$ cat src/rtl/adc_tilt_pkg.sv
`default_nettype none
// +-----------------------------------------------------------------------+
// | adc_tilt_pkg : shared encodings and defaults for the ADC tilt filter  |
// | rev 1.0                                                               |
// +-----------------------------------------------------------------------+
package adc_tilt_pkg;

  typedef enum logic [1:0] {
    ST_CENTRE = 2'b00,
    ST_LEFT   = 2'b01,
    ST_RIGHT  = 2'b10
  } tilt_state_e;

  localparam logic [1:0]  C_DIR_CENTRE   = 2'b00;
  localparam logic [1:0]  C_DIR_LEFT     = 2'b01;
  localparam logic [1:0]  C_DIR_RIGHT    = 2'b10;

  localparam logic [11:0] C_DEF_CENTRE   = 12'd2048;
  localparam logic [11:0] C_DEF_DEADBAND = 12'd64;
  localparam logic [11:0] C_DEF_HYST     = 12'd16;

  localparam logic [7:0]  C_LED_CENTRE   = 8'b0001_1000;

  // k in 1..8 lit segments; RIGHT grows up from LED[0], LEFT down from LED[7].
  function automatic logic [7:0] bar_mask(input logic [3:0] k, input logic from_msb);
    logic [3:0] sh;
    sh = 4'd8 - k;
    return from_msb ? (8'hFF << sh) : (8'hFF >> sh);
  endfunction

endpackage
`default_nettype wire

$ cat src/rtl/adc_block_avg.sv
`default_nettype none
// +-----------------------------------------------------------------------+
// | adc_block_avg : accumulates 2^AVG_LOG2 samples and emits their mean   |
// | rev 1.0                                                               |
// +-----------------------------------------------------------------------+
module adc_block_avg #(
  parameter int AVG_LOG2 = 4
) (
  input  logic        clk,
  input  logic        rst_n,
  input  logic [11:0] sample,
  input  logic        sample_valid,
  output logic        blk_done,
  output logic [11:0] blk_avg,
  output logic [11:0] avg,
  output logic        avg_valid
);

  localparam int                  ACC_W     = 12 + AVG_LOG2;
  localparam logic [AVG_LOG2-1:0] C_CNT_ONE = 1;

  logic [ACC_W-1:0]    acc_q, acc_d, sum;
  logic [AVG_LOG2-1:0] cnt_q, cnt_d;
  logic [11:0]         avg_q, avg_d;
  logic                valid_q, valid_d;

  // The closing sample is folded into the sum so the next block starts clean.
  always_comb begin
    sum      = acc_q + {{AVG_LOG2{1'b0}}, sample};
    blk_done = sample_valid && (cnt_q == {AVG_LOG2{1'b1}});
    blk_avg  = sum[ACC_W-1:AVG_LOG2];
    acc_d    = acc_q;
    cnt_d    = cnt_q;
    avg_d    = avg_q;
    valid_d  = 1'b0;
    if (sample_valid) begin
      if (blk_done) begin
        acc_d   = '0;
        cnt_d   = '0;
        avg_d   = blk_avg;
        valid_d = 1'b1;
      end else begin
        acc_d = sum;
        cnt_d = cnt_q + C_CNT_ONE;
      end
    end
  end

  always_ff @(posedge clk or negedge rst_n) begin
    if (!rst_n) begin
      acc_q   <= '0;
      cnt_q   <= '0;
      avg_q   <= '0;
      valid_q <= 1'b0;
    end else begin
      acc_q   <= acc_d;
      cnt_q   <= cnt_d;
      avg_q   <= avg_d;
      valid_q <= valid_d;
    end
  end

  assign avg       = avg_q;
  assign avg_valid = valid_q;

endmodule
`default_nettype wire

$ cat src/rtl/adc_tilt_filter.sv
`default_nettype none
// +-----------------------------------------------------------------------+
// | adc_tilt_filter : averaged, hysteretic tilt classifier + LED bar      |
// | rev 1.0                                                               |
// +-----------------------------------------------------------------------+
module adc_tilt_filter
  import adc_tilt_pkg::*;
#(
  parameter int          AVG_LOG2 = 4,
  parameter logic [11:0] CENTRE   = C_DEF_CENTRE,
  parameter logic [11:0] DEADBAND = C_DEF_DEADBAND,
  parameter logic [11:0] HYST     = C_DEF_HYST
) (
  input  logic        CLOCK_50,
  input  logic        RESET_N,
  input  logic [11:0] SAMPLE,
  input  logic        SAMPLE_VALID,
  output logic [11:0] AVG,
  output logic        AVG_VALID,
  output logic [11:0] DEV,
  output logic [1:0]  DIR,
  output logic [7:0]  LED
);

  logic        blk_done;
  logic [11:0] blk_avg;

  adc_block_avg #(
    .AVG_LOG2 (AVG_LOG2)
  ) u_avg (
    .clk          (CLOCK_50),
    .rst_n        (RESET_N),
    .sample       (SAMPLE),
    .sample_valid (SAMPLE_VALID),
    .blk_done     (blk_done),
    .blk_avg      (blk_avg),
    .avg          (AVG),
    .avg_valid    (AVG_VALID)
  );

  tilt_state_e        state_q, state_d;
  logic [11:0]        dev_q, dev_d;
  logic [7:0]         led_q, led_d;
  logic signed [12:0] diff, enter_pos, enter_neg, leave_pos, leave_neg;
  logic [11:0]        dev_new;
  logic [3:0]         k;

  // Everything is evaluated on the fresh average so all outputs move on one edge.
  always_comb begin
    diff      = $signed({1'b0, blk_avg}) - $signed({1'b0, CENTRE});
    enter_pos = $signed({1'b0, DEADBAND});
    enter_neg = -enter_pos;
    leave_pos = $signed({1'b0, DEADBAND - HYST});
    leave_neg = -leave_pos;
    dev_new   = diff[12] ? 12'(-diff) : 12'(diff);
    k         = (dev_new[11:8] >= 4'd7) ? 4'd8 : dev_new[11:8] + 4'd1;

    state_d = state_q;
    dev_d   = dev_q;
    led_d   = led_q;
    if (blk_done) begin
      dev_d = dev_new;
      case (state_q)
        ST_RIGHT: begin
          if (diff < enter_neg)       state_d = ST_LEFT;
          else if (diff <= leave_pos) state_d = ST_CENTRE;
        end
        ST_LEFT: begin
          if (diff > enter_pos)       state_d = ST_RIGHT;
          else if (diff >= leave_neg) state_d = ST_CENTRE;
        end
        default: begin
          if (diff > enter_pos)       state_d = ST_RIGHT;
          else if (diff < enter_neg)  state_d = ST_LEFT;
          else                        state_d = ST_CENTRE;
        end
      endcase
      case (state_d)
        ST_RIGHT: led_d = bar_mask(k, 1'b0);
        ST_LEFT:  led_d = bar_mask(k, 1'b1);
        default:  led_d = C_LED_CENTRE;
      endcase
    end
  end

  always_ff @(posedge CLOCK_50 or negedge RESET_N) begin
    if (!RESET_N) begin
      state_q <= ST_CENTRE;
      dev_q   <= '0;
      led_q   <= 8'h00;
    end else begin
      state_q <= state_d;
      dev_q   <= dev_d;
      led_q   <= led_d;
    end
  end

  assign DEV = dev_q;
  assign DIR = state_q;
  assign LED = led_q;

endmodule
`default_nettype wire

$ cat config.mk
export PLATFORM = asap7
export DESIGN_NAME = adc_tilt_filter
export DESIGN_NICKNAME = d
export VERILOG_FILES = /design/src/rtl/adc_tilt_pkg.sv /design/src/rtl/adc_block_avg.sv /design/src/rtl/adc_tilt_filter.sv
export SDC_FILE = /design/constraint.sdc
export NUM_CORES = 1
export LEC_CHECK = 0
export BUFFER_PORTS_ARGS = -buffer_cell BUFx2_ASAP7_75t_R
export CORE_ASPECT_RATIO = 1.5
export CORE_MARGIN = 3
export CORE_UTILIZATION = 40
export CORNER = TC
export DETAILED_ROUTE_END_ITERATION = 8
export HOLD_SLACK_MARGIN = 3.0
export PLACE_DENSITY_LB_ADDON = 0.12
export SLEW_MARGIN = 15
export SYNTH_ARGS = -nofsm -noshare
export SYNTH_HDL_FRONTEND = slang
export SYNTH_SLANG_ARGS = --single-unit
$ cat constraint.sdc
# times in ps, capacitances in fF
create_clock -name CLOCK_50 -period 1270 [get_ports CLOCK_50]
set_input_delay 127 -clock CLOCK_50 [delete_from_list [all_inputs] [get_ports CLOCK_50]]
set_output_delay 127 -clock CLOCK_50 [all_outputs]
set_load 2 [all_outputs]
# Word level (Yosys, flattened, before mapping)
# Index checks and enable logic that the tools add are counted.
# totals
inputBits,15
word_cells,42
output_inout_bits,35
reg_bits,55
# classes
n_mux,15
magnitude_cmp,5
n_reduce_logical,2
add_sub_neg,6
n_eq_ne,5
shift,2
# ops
op,n
adder 16 x 12 -> 16 bit,1
two-way mux 16 bit,1
case mux 8 bit (2 select lines),1
greater-or-equal comparator 13 x 7 -> 1 bit (second input constant),1
> comparator 13 x 8 -> 1 bit (second input constant),1
less-or-equal comparator 13 x 7 -> 1 bit (second input constant),1
< comparator 13 x 7 -> 1 bit (second input constant),1
subtractor 12 x 12 -> 13 bit (second input constant),1
two-way mux 12 bit,1
two-way mux 2 bit,6
negator 12 bit,1
adder 4 x 1 -> 4 bit (second input constant),2
two-way mux 4 bit,2
<< shifter 8 x 4 -> 8 bit (first input constant),1
right shift 8 x 4 -> 8 bit (first input constant),1
== test 2 x 1 -> 1 bit (second input constant),2
== test 2 bit (second input constant),2
== test 4 bit (second input constant),1
greater-or-equal comparator 4 x 3 -> 1 bit (second input constant),1
case mux 2 bit (2 select lines),1
subtractor 4 bit (first input constant),1
two-way mux 1 bit,3
AND reduction 2 bit,1
logical AND 1 bit,1

# Logic depth before layout (Yosys ltp)
# Gate-level depths: netlist of run 1.
# depth
depth_word,9
depth_mapped,14
ltp_nobuf,13

# By module
# Synthesis of run 1 repeated with hierarchy kept, for this count alone.
# hier_totals
cells_unflattened,387
hier_area_um2,54.923
# by_module_without_submodules
module,cells_each,area_per_inst_um2,seq_area_each_um2,instances
adc_block_avg,227,32.703,12.510,1
adc_tilt_filter,160,22.220,8.340,1

# Worst setup path after synthesis of run 1
# No wires, ideal clock.
# synth_path
path_type,input -> register
startpoint,input SAMPLE[0]
endpoint,"register led_q[5], in the netlist LED[5]"
setup_time_ps,8.6
setup_slack_ps,736.9
t_required_ps,1261.4
n_path_buf,1
path_stages,13
t_arrival_ps,524.5
cell_sequence,AND2x2 > FAx1 > INVx1 > MAJx2 > MAJx3 > AO21x1 > BUFx6f > AOI22x1 > XNOR2x2 > OR5x1 > OA21x2 > OA211x2 > AO221x2
# synth_between
elab_chain_cells,9
elab_cells_between_ends,25
cone_classes,5 x add/sub; 5 x order compare; 2 x eq/ne; 2 x shift; 11 x mux
# synth_lines
element,line,rtl
start: declaration,adc_tilt_filter.sv:16,"input logic [11:0] SAMPLE,"
adder 16 x 12 -> 16 bit *,adc_block_avg.sv:29,"sum = acc_q + {{AVG_LOG2{1'b0}}, sample};"
subtractor 12 x 12 -> 13 bit *,adc_tilt_filter.sv:50,"diff = $signed({1'b0, blk_avg}) - $signed({1'b0, CENTRE});"
"negator 12 bit, or another cell as far along",adc_tilt_filter.sv:55,dev_new = diff[12] ? 12'(-diff) : 12'(diff);
"two-way mux 12 bit, or another cell as far along",adc_tilt_filter.sv:55,
"adder 4 x 1 -> 4 bit, or another cell as far along",adc_tilt_filter.sv:56,k = (dev_new[11:8] >= 4'd7) ? 4'd8 : dev_new[11:8] + 4'd1;
two-way mux 4 bit or case mux 2 bit (2 select lines) (tied branches),"adc_tilt_filter.sv:56, adc_tilt_filter.sv:63",
subtractor 4 bit or two-way mux 2 bit (tied branches),"adc_tilt_pkg.sv:27, adc_tilt_filter.sv:61",
"<< shifter 8 x 4 -> 8 bit, or another cell as far along",adc_tilt_pkg.sv:28,return from_msb ? (8'hFF << sh) : (8'hFF >> sh);
case mux 8 bit (2 select lines) *,adc_tilt_filter.sv:78,case (state_d)
end signal: assignment,adc_tilt_filter.sv:94,led_q <= led_d;
end: declaration,adc_tilt_filter.sv:43,"logic [7:0] led_q, led_d;"
# Every way passes the cells marked *; elsewhere a longest branch is shown, timed or not. The select of a mux whose other input is x is not followed.
# A chain may end at the register's enable or synchronous reset.

# Worst setup path in the final report of run 1
# layout_path
startpoint,input SAMPLE_VALID
endpoint,"register led_q[0], in the netlist LED[0]"
# layout_between
elab_chain_cells,1
# layout_lines
element,line,rtl
start: declaration,adc_tilt_filter.sv:17,"input logic SAMPLE_VALID,"
logical AND 1 bit,adc_block_avg.sv:30,blk_done = sample_valid && (cnt_q == {AVG_LOG2{1'b1}});
# Every way passes these cells.

==> flow_summary.yaml, run 1 <==
sta:
  fin_tns_setup_ps: 0
  slew_viol_final: 0
  fmax_ghz: 1.86
  finalHoldViolCount: 0
  layout_setup_ws_ps: 732
  period_minus_slack_ps: 538
  setup_viol: 0
  worst_slew_pin_slew_ps: 129
  relSlewSlack_pct: 59.8
  finClkSkew_ps: 4.27
  rsz0062_at_grt: "no"
  period_share_pct: 42.4
clock_tree:
  numCtsBuffers: 5
  cts_setup_buffers: 0
  cts_hold_buf: 0
  clkSinkCount: 54
  cts_root_buf: "BUFx4"
  cts_tree: "built"
  clk_pin_slew_ps: 31
  cts.path.max_buffers: 2
  clk_latency_ps: 60
  cts.htree.levels: 2
  postCtsResizedCells: 0
placed_design:
  io_buffers: 49
  routabilityCongestion: 0.577
  hpwl_um: 989
  dp_slack_ps: 665
  placedCellCount: 589
setup_path:
  r2r_start: "u_avg.acc_q[0]$_DFFE_PN0P_"
  end_kind: "register"
  startpoint_type: "primary input"
  crit_type: "primary input to register"
  crit_start: "SAMPLE_VALID"
  worstPathMaxFanout: 44
  crit_path_cell_trace: "BUFx2 > INVx1 > OR3x1 > OR3x1 > BUFx3 > INVx1 > BUFx3 > OA21x2 > AND4x1 > OR3x1 > AO31x2"
  cp_data_arrival_time_ps: 581
  crit_cells: 11
  crit_family: "buffers and inverters"
  critPathMaxStageDelay_ps: 83
  worstRegToRegCells: 13
  cp.required_ps: 1313
  cp_num_buf_inv: 5
  reg2reg_setup_slack_ps: 751
  rr_endpoint: "LED[5]$_DFFE_PN0P_"
  crit_end: "LED[0]$_DFFE_PN0P_"
  path_common_cell: "OR3x1"
  critPathSlowestCell: "INVx1"
cells_and_area:
  regArea_um2: 20.5
  n_fill_cell: 740
  multi_input_area_um2: 30.3
  nets: 510
  final_common_cell: "INVx1"
  final_cell_mix: "INVx1, DFFASRHQNx1, TIEHIx1, BUFx2, AO21x1"
  final_layout_size_suffix_gt1_share_pct: 36.4
  fin_cells: 598
  antennaDiodeCount: 0
  syn2layout_area_growth_pct: 17.2
route:
  ant_nets: 0
  drt-pass1-iter-count: 4
  via_per_inst: 6.48
  vias: 3875
  drtIter0Drc: 69
  wirelength_um: 1240
  drc: 0
  wire_per_inst_um: 2.08
min_path:
  hp-class: "register to register"
grt:
  grt_max_degree: 55
  grt_pass1_wl_um: 1890
  grt_pass1_vias: 3620
  grt-ovfl-total: 0
  gr-usage-all-layers_pct: 4.65
yosys:
  syn_avg_cell_area_um2: 0.138
  ys.warnings.count: 1
  netlist_instances: 396
  synth_flop_cell: "DFFASRHQNx1"
  synth-seq-area-share_pct: 37.5
  netlist-cell-type-count: 43
  ys_async_sr_fraction_pct: 100
  syn_area_um2: 54.6
  synth_seq_cells: 54
power_and_ir_drop:
  leakagePower_nw: 42.9
  ir_worst_vdd_uv: 1410
  power_density_mw_per_mm2: 5910
floorplan:
  pin_count: 50
  rows: 52
  die-width_um: 15.5
  start_util_pct: 40.9
  core_area_um2: 133
  die-height_um: 20.3
  die_area_um2: 316
run:
  cap_violations: 0
status:
  outcome: "completed"
[area by class of cell]
type,count,share of cell area (%)
Clock inverter,1,0.182
Timing Repair Buffer,53,6.86
Multi-Input combinational cell,266,47.3
Sequential cell,54,32.0
Clock buffer,6,1.12
Tie cell,54,3.69
Inverter,60,4.12
Tap cell,104,4.74
[registers in the layout (all words and copies together), names as in the netlist]
| register | flops |
|---|---|
| DEV | 12 |
| DIR | 2 |
| LED | 8 |
| u_avg.acc_q | 16 |
| u_avg.avg | 11 |
| u_avg.avg_valid | 1 |
| u_avg.cnt_q | 4 |
[how the worst min path moves through the flow]
stage / start / to / slack, ps / depth (start not counted)
6_report: LED[3]$_DFFE_PN0P_ / LED[3]$_DFFE_PN0P_ / 56 / 1
4_1_cts: LED[3]$_DFFE_PN0P_ / LED[3]$_DFFE_PN0P_ / 56 / 1
3_5_place_dp: LED[3]$_DFFE_PN0P_ / LED[3]$_DFFE_PN0P_ / 57 / 1
2_1_floorplan: LED[3]$_DFFE_PN0P_ / LED[3]$_DFFE_PN0P_ / 55 / 1
5_1_grt: RESET_N / u_avg.acc_q[10]$_DFFE_PN0P_ / 55 / 1
3_3_place_gp: LED[3]$_DFFE_PN0P_ / LED[3]$_DFFE_PN0P_ / 58 / 1
[per-stage QoR]
step | utilization (%) | hold WS [ps] | cell area, µm² | power (W)
2_1_floorplan | - | 55.3 | 56.9 | 0.000310
3_3_place_gp | 46.9 | 57.7 | 62.5 | 0.000353
3_5_place_dp | 46.9 | 57.4 | 62.5 | 0.000353
4_1_cts | 47.5 | 56.3 | 63.4 | 0.000381
5_1_grt | 48.0 | 55.4 | 64.0 | 0.000395
6_report | 48.0 | 55.8 | 64.0 | 0.000378
[cell usage after synthesis, types with 10 or more instances]
cell / n / share of area, %
XOR2x2: 10 / 2.9
AND2x2: 35 / 5.6
AO22x1: 15 / 3.6
DFFASRHQNx1: 54 / 37
AO21x1: 36 / 5.8
BUFx2: 14 / 1.9
INVx1: 59 / 4.7
OR3x1: 11 / 1.8
NAND2x1: 21 / 3.4
AND3x1: 15 / 2.4
OA21x2: 17 / 3.2
XNOR2x2: 25 / 7.3
[cells by family (layout without fill, tap and decap cells)]
kind of cell | count (synthesis) | after routing | synth area share [%]
fa+ha+maj | 6 | 6 | 1.60
other cells | 1 | 54 | 0.0801
compound gates | 109 | 109 | 23.5
xor+xnor | 39 | 39 | 11.6
simple gates | 112 | 112 | 18.8
flops | 54 | 54 | 37.5
buf+inv | 75 | 120 | 6.97
[layer usage]
layer  vias to the layer above  global-route usage [%]  wire [µm]
M6                           0                       0          0
M1                        1484                       -          -
M4                          43                    1.60         89
M2                        2180                    8.53        416
M7                           -                       0          0
M3                         168                    10.5        671
M5                           0                    1.75         64
[where the power goes]
group / internal [W] / switching (W) / total, W
Sequential: 0.0000809 / 0.0000157 / 0.0000966
Combinational: 0.000124 / 0.000130 / 0.000254
Clock: 0.0000111 / 0.0000165 / 0.0000276
Power figures use the tool's default switching activity.
==> run 2, diff against run 1 <==
--- a/config.mk
+++ b/config.mk
@@ -5,6 +5,7 @@
 export SDC_FILE = /design/constraint.sdc
 export NUM_CORES = 1
 export LEC_CHECK = 0
+export ABC_AREA = 1
 export BUFFER_PORTS_ARGS = -buffer_cell BUFx2_ASAP7_75t_R
 export CORE_ASPECT_RATIO = 1.5
 export CORE_MARGIN = 3
==> constraint.sdc (replaced) <==
# times in ps, capacitances in fF
create_clock -name CLOCK_50 -period 550 [get_ports CLOCK_50]
set_input_delay 55 -clock CLOCK_50 [delete_from_list [all_inputs] [get_ports CLOCK_50]]
set_output_delay 55 -clock CLOCK_50 [all_outputs]
set_load 2 [all_outputs]
==> run 2 against run 1 <==
Net effect: synthesized area up 3.6%; critical path depth up 6; routed wire length down 3.8%; die area rose by 2.4%; cell count is 7.2% higher; combinational power rose by 140%; largest cell class unchanged.
==> flow_summary.yaml, run 2 <==
sta:
  setup_viol: 0
  fin_tns_setup_ps: 0
  slew_viol_final: 0
  period_minus_slack_ps: 492
  fmax_ghz: 2.03
  period_share_pct: 89.5
  finalHoldViolCount: 0
  relSlewSlack_pct: 46.5
  rsz0062_at_grt: "no"
  worst_slew_pin_slew_ps: 171
  finClkSkew_ps: 5.36
  layout_setup_ws_ps: 57.9
power_and_ir_drop:
  power_frac_comb_pct: 68.1
  ir_worst_vdd_uv: 3000
  seqPwrFrac_pct: 25.2
  power.net_switching_w: 0.000449
  power_density_mw_per_mm2: 13600
  pwr-share-clk_pct: 6.7
  cellInternalPower_w: 0.000444
  p_sw_share_pct: 50.3
  leakagePower_nw: 40.5
route:
  wirelength_um: 1200
  drt-pass1-iter-count: 4
  vias: 3816
  via_per_inst: 5.95
  ant_nets: 0
  drtIter0Drc: 99
  wire_per_inst_um: 1.86
  drc: 0
placed_design:
  io_buffers: 49
  dp_slack_ps: 58.1
  hpwl_um: 962
  routabilityCongestion: 0.533
grt:
  grt_pass1_wl_um: 1890
  grt_max_degree: 55
  grt_use_m4_pct: 1.32
  top_usage_layer: "M3"
  grt_pass1_vias: 3683
  use_m3_pct: 9.81
  grt-ovfl-total: 0
  use_m2_pct: 9.05
  gr-usage-all-layers_pct: 4.49
yosys:
  synth-seq-area-share_pct: 36.2
  synth.most_common_cell: "INVx1"
  syn_area_um2: 56.6
  ys.warnings.count: 1
  synth_flop_cell: "DFFASRHQNx1"
  netlist-cell-type-count: 34
  netlist_instances: 432
  ys_async_sr_fraction_pct: 100
  synth_seq_cells: 54
  synth_top_area_cell: "DFFASRHQNx1"
  yosysTopAreaCellShare_pct: 36.2
  synth_common_cells: "INVx1, DFFASRHQNx1, NOR2x1"
  synthTopCellsByArea: "DFFASRHQNx1, NOR2x1, NAND2x1"
  syn_avg_cell_area_um2: 0.131
setup_path:
  critPathMaxStageDelay_ps: 63
  crit_type: "register to register"
  cp.required_ps: 592
  cp_num_buf_inv: 3
  cp_data_arrival_time_ps: 534
  startpoint_type: "register"
  worstPathMaxFanout: 13
  critPathSlowestCell: "XOR2x2"
  end_kind: "register"
  crit_family: "compound AO/OA/AOI/OAI gates"
  crit_path_cell_trace: "INVx1 > NAND2x1 > INVx1 > FAx1 > INVx1 > OAI21x1 > AOI21x1 > NAND3x2 > AOI21x1 > NAND3x2 > XOR2x2 > OAI21x1 > AOI21x1 > NOR2x2 > NAND2x2 > NOR2x2 > OAI22x1"
cells_and_area:
  largest_register_ffs: 16
  nets: 550
  final_layout_size_suffix_gt1_share_pct: 22.2
  antennaDiodeCount: 0
  syn2layout_area_growth_pct: 16.4
  final_cell_mix: "INVx1, DFFASRHQNx1, TIEHIx1, BUFx2, NOR2x1"
  n_fill_cell: 776
  final_common_cell: "INVx1"
  regMostFlops: "u_avg.acc_q"
status:
  outcome: "completed"
clock_tree:
  clkSinkCount: 54
  numCtsBuffers: 5
  clk_latency_ps: 61
  cts.path.max_buffers: 2
  cts_tree: "built"
  cts.htree.levels: 2
  cts_hold_buf: 0
  cts_setup_buffers: 0
  cts_root_buf: "BUFx4"
  clk_pin_slew_ps: 32
  postCtsResizedCells: 0
floorplan:
  die_area_um2: 323
  rows: 53
  start_util_pct: 40.9
  die-height_um: 20.6
  pin_count: 50
  core_area_um2: 138
  die-width_um: 15.7
run:
  cap_violations: 0
min_path:
  hp-class: "primary input to register"
[run 2: cell count changes in the layout (fill, tap and decap cells not counted), moves of 12 or more]
cell     change
AOI21x1     +28
NAND2x1     +26
NOR2x1      +42
INVx1       +29
AND2x2      -27
OA21x2      -12
OAI21x1     +15
XNOR2x2     -18
AO21x1      -15
[run 2: area by class of cell]
| cell class | instances | area, µm² | area share [%] |
|---|---|---|---|
| sequential | 54 | 20.5 | 31.1 |
| tap | 106 | 3.09 | 4.70 |
| clock buffer | 5 | 0.510 | 0.775 |
| multi-input combinational | 276 | 31.2 | 47.4 |
| inverter | 91 | 4.02 | 6.11 |
| timing repair buffer | 52 | 3.89 | 5.91 |
| clock inverter | 3 | 0.248 | 0.377 |
| tie | 54 | 2.36 | 3.59 |
[run 2: cell families after synthesis]
kind of cell | share of synthesized area [%]
other | 0.0773
xor gates and xnor gates | 9.20
DFF | 36.2
AOI/OAI and AO/OA | 21.7
buffers and inverters | 8.53
adders and majority gates | 0.361
and+or+nand+nor | 23.9
[run 2: power by group through the flow]
stage | logic [W] | clock network [W] | registers, W
global placement | 0.000612 | 0 | 0.000229
finish | 0.000609 | 0.0000595 | 0.000225
CTS | 0.000617 | 0.0000619 | 0.000226
detailed placement | 0.000616 | 0 | 0.000230
global route | 0.000645 | 0.0000645 | 0.000229
floorplan | 0.000520 | 0 | 0.000226
[run 2: per-layer routing]
layer	vias up	share of wire [%]	wire [µm]
M7	-	0	0
M5	0	3.3	40
M1	1503	-	-
M3	122	53	639
M6	0	0	0
M2	2160	37	443
M4	31	5.9	71
[run 2: worst paths after layout]
kind	from	slack [ps]	endpoint	depth (start not counted)
min	SAMPLE_VALID	18	u_avg.cnt_q[0]$_DFFE_PN0P_	2
max in group asynchronous	RESET_N	478	u_avg.acc_q[0]$_DFFE_PN0P_	2
max reg2reg	u_avg.acc_q[0]$_DFFE_PN0P_	58	LED[3]$_DFFE_PN0P_	17
min in group asynchronous	RESET_N	31	u_avg.avg[7]$_DFFE_PN0P_	2
min reg2reg	u_avg.avg[3]$_DFFE_PN0P_	57	u_avg.avg[3]$_DFFE_PN0P_	1
max	u_avg.acc_q[0]$_DFFE_PN0P_	58	LED[3]$_DFFE_PN0P_	17
[run 2: per-stage QoR]
stage / power, W / hold slack (ps) / util (%) / instance area (µm²) / cells
2_1_floorplan: 0.000745 / 33.8 / - / 58.9 / 485
3_3_place_gp: 0.000841 / 58.7 / 47.0 / 65.1 / 633
3_5_place_dp: 0.000845 / 58.2 / 47.0 / 65.1 / 633
4_1_cts: 0.000905 / 16.4 / 47.6 / 65.8 / 641
5_1_grt: 0.000939 / 14.8 / 47.6 / 65.8 / 641
6_report: 0.000894 / 18.1 / 47.6 / 65.8 / 641
==> run 3, diff against run 2 <==
--- a/config.mk
+++ b/config.mk
@@ -7,6 +7,8 @@
 export LEC_CHECK = 0
 export ABC_AREA = 1
 export BUFFER_PORTS_ARGS = -buffer_cell BUFx2_ASAP7_75t_R
+export CELL_PAD_IN_SITES_DETAIL_PLACEMENT = 1
+export CELL_PAD_IN_SITES_GLOBAL_PLACEMENT = 1
 export CORE_ASPECT_RATIO = 1.5
 export CORE_MARGIN = 3
 export CORE_UTILIZATION = 40
==> run 3 against run 2 <==
Net effect: non-clock buffer count up 1; flip-flop and latch count is the same; total power increased by 0.48%; sequential power about the same; via count is 0.63% lower; final area about the same; worst setup slack improved by 1.2 ps; hold slack got worse by 16 ps; global-route usage grew 0.33 points; fmax is 0.25% higher; clock skew fell by 0.84 ps.
==> flow_summary.yaml, run 3 (synthesis results as in run 2) <==
floorplan:
  pin_count: 50
  start_util_pct: 40.9
  die-width_um: 15.7
  die_area_um2: 323
  rows: 53
  core_area_um2: 138
  die-height_um: 20.6
cells_and_area:
  fin_cells: 642
  largest_register_ffs: 16
  final_common_cell: "INVx1"
  nets: 551
  final_cell_mix: "INVx1, DFFASRHQNx1, TIEHIx1, BUFx2, NOR2x1"
  final_layout_size_suffix_gt1_share_pct: 22.4
  antennaDiodeCount: 0
  n_fill_cell: 960
  regMostFlops: "u_avg.acc_q"
  postLayoutCoreUtil_pct: 47.6
  syn2layout_area_growth_pct: 16.4
grt:
  gr-usage-all-layers_pct: 4.83
  grt_pass1_wl_um: 2030
  grt_pass1_vias: 3874
  grt_max_degree: 33
  grt-ovfl-total: 0
clock_tree:
  cts_hold_buf: 0
  cts.path.max_buffers: 2
  cts_tree: "built"
  numCtsBuffers: 5
  cts.htree.levels: 2
  cts_root_buf: "BUFx4"
  cts_setup_buffers: 0
  postCtsResizedCells: 0
  clk_pin_slew_ps: 31
  clk_latency_ps: 61
  clkSinkCount: 54
run:
  cap_violations: 0
status:
  outcome: "completed"
sta:
  worst_slew_pin_slew_ps: 130
  slew_viol_final: 0
  period_share_pct: 89.2
  fin_tns_setup_ps: 0
  finClkSkew_ps: 4.52
  rsz0062_at_grt: "no"
  finalHoldViolCount: 0
  relSlewSlack_pct: 59.3
  fmax_ghz: 2.04
  setup_viol: 0
  period_minus_slack_ps: 491
min_path:
  hp-class: "primary input to async pin"
setup_path:
  reg2reg_setup_slack_ps: 59
  cp_data_arrival_time_ps: 533
  startpoint_type: "register"
  crit_type: "register to register"
  worstPathMaxFanout: 13
  cp.required_ps: 592
  end_kind: "register"
placed_design:
  io_buffers: 49
  routabilityCongestion: 0.535
  placedCellCount: 634
  hpwl_um: 1070
route:
  vias: 3792
  wire_per_inst_um: 1.99
  ant_nets: 0
  drc: 0
  drt-pass1-iter-count: 3
  wirelength_um: 1280
  drtIter0Drc: 54
  via_per_inst: 5.91
power_and_ir_drop:
  ir_worst_vdd_uv: 2890
  power_density_mw_per_mm2: 13600
  leakagePower_nw: 40.5
==> run 3: cell types whose count changed in the layout (fill, tap and decap cells not counted) <==
cell / delta
BUFx2: +1
INVx4: -1
BUFx3: +2
BUFx6f: -1
==> run 3: worst max-delay path, cell delays in order (launching register included) <==
cell and delay, ps:
DFFASRHQNx1 62, INVx1 24, NAND2x1 17, INVx1 16, FAx1 18, INVx1 19
OAI21x1 17, AOI21x1 35, NAND3x2 17, AOI21x1 28, NAND3x2 22, XOR2x2 64
OAI21x1 26, NAND2x1 23, NAND2x1 24, NOR2x2 21, AOI21x1 20, NAND3x1 16
==> run 3: final timing paths <==
check,startpoint,to,cells after the start
setup / recovery,u_avg.acc_q[0]$_DFFE_PN0P_,LED[0]$_DFFE_PN0P_,17
hold / removal,RESET_N,u_avg.cnt_q[2]$_DFFE_PN0P_,1
setup reg to reg,u_avg.acc_q[0]$_DFFE_PN0P_,LED[0]$_DFFE_PN0P_,17
hold reg to reg,u_avg.avg[3]$_DFFE_PN0P_,u_avg.avg[3]$_DFFE_PN0P_,1
max in group asynchronous,RESET_N,u_avg.avg[4]$_DFFE_PN0P_,2
min in group CLOCK_50,SAMPLE_VALID,u_avg.cnt_q[0]$_DFFE_PN0P_,2
==> run 3: cell type report <==
type,count,area [µm²],area share (%)
clock buffer,6,0.583,0.886
inverter,91,4.02,6.11
sequential,54,20.5,31.1
clock inverter,2,0.160,0.244
multi-input combinational,276,31.2,47.4
tap,106,3.09,4.69
timing repair buffer,53,3.92,5.96
tie,54,2.36,3.59
==> run 3: routing by layer <==
layer	vias to the layer above	wire [µm]	global-route usage (%)
M1	1506	-	-
M3	103	729	11.6
M2	2141	423	8.44
M7	-	0	0
M4	42	77	1.48
M5	0	45	1.46
M6	0	0	0
==> run 3: report_power, final <==
group | total (W) | internal (W) | leakage, nW | switching (W)
clock | 0.0000582 | 0.0000201 | 0.844 | 0.0000381
combinational | 0.000614 | 0.000237 | 30.4 | 0.000376
sequential | 0.000226 | 0.000188 | 9.30 | 0.0000380
total | 0.000898 | 0.000445 | 40.5 | 0.000453
==> run 3: through the flow <==
| step | setup WS, ps | hold WS, ps | total power (W) | area [µm²] |
|---|---|---|---|---|
| 6_report | 59.2 | 1.90 | 0.000898 | 65.8 |
| 5_1_grt | 30.1 | 3.52 | 0.000945 | 65.8 |
| 4_1_cts | 53.1 | 5.16 | 0.000911 | 65.8 |
| 3_5_place_dp | 53.0 | 59.6 | 0.000854 | 65.1 |
| 3_3_place_gp | 66.2 | 58.6 | 0.000846 | 65.1 |
| 2_1_floorplan | 105 | 33.8 | 0.000745 | 58.9 |
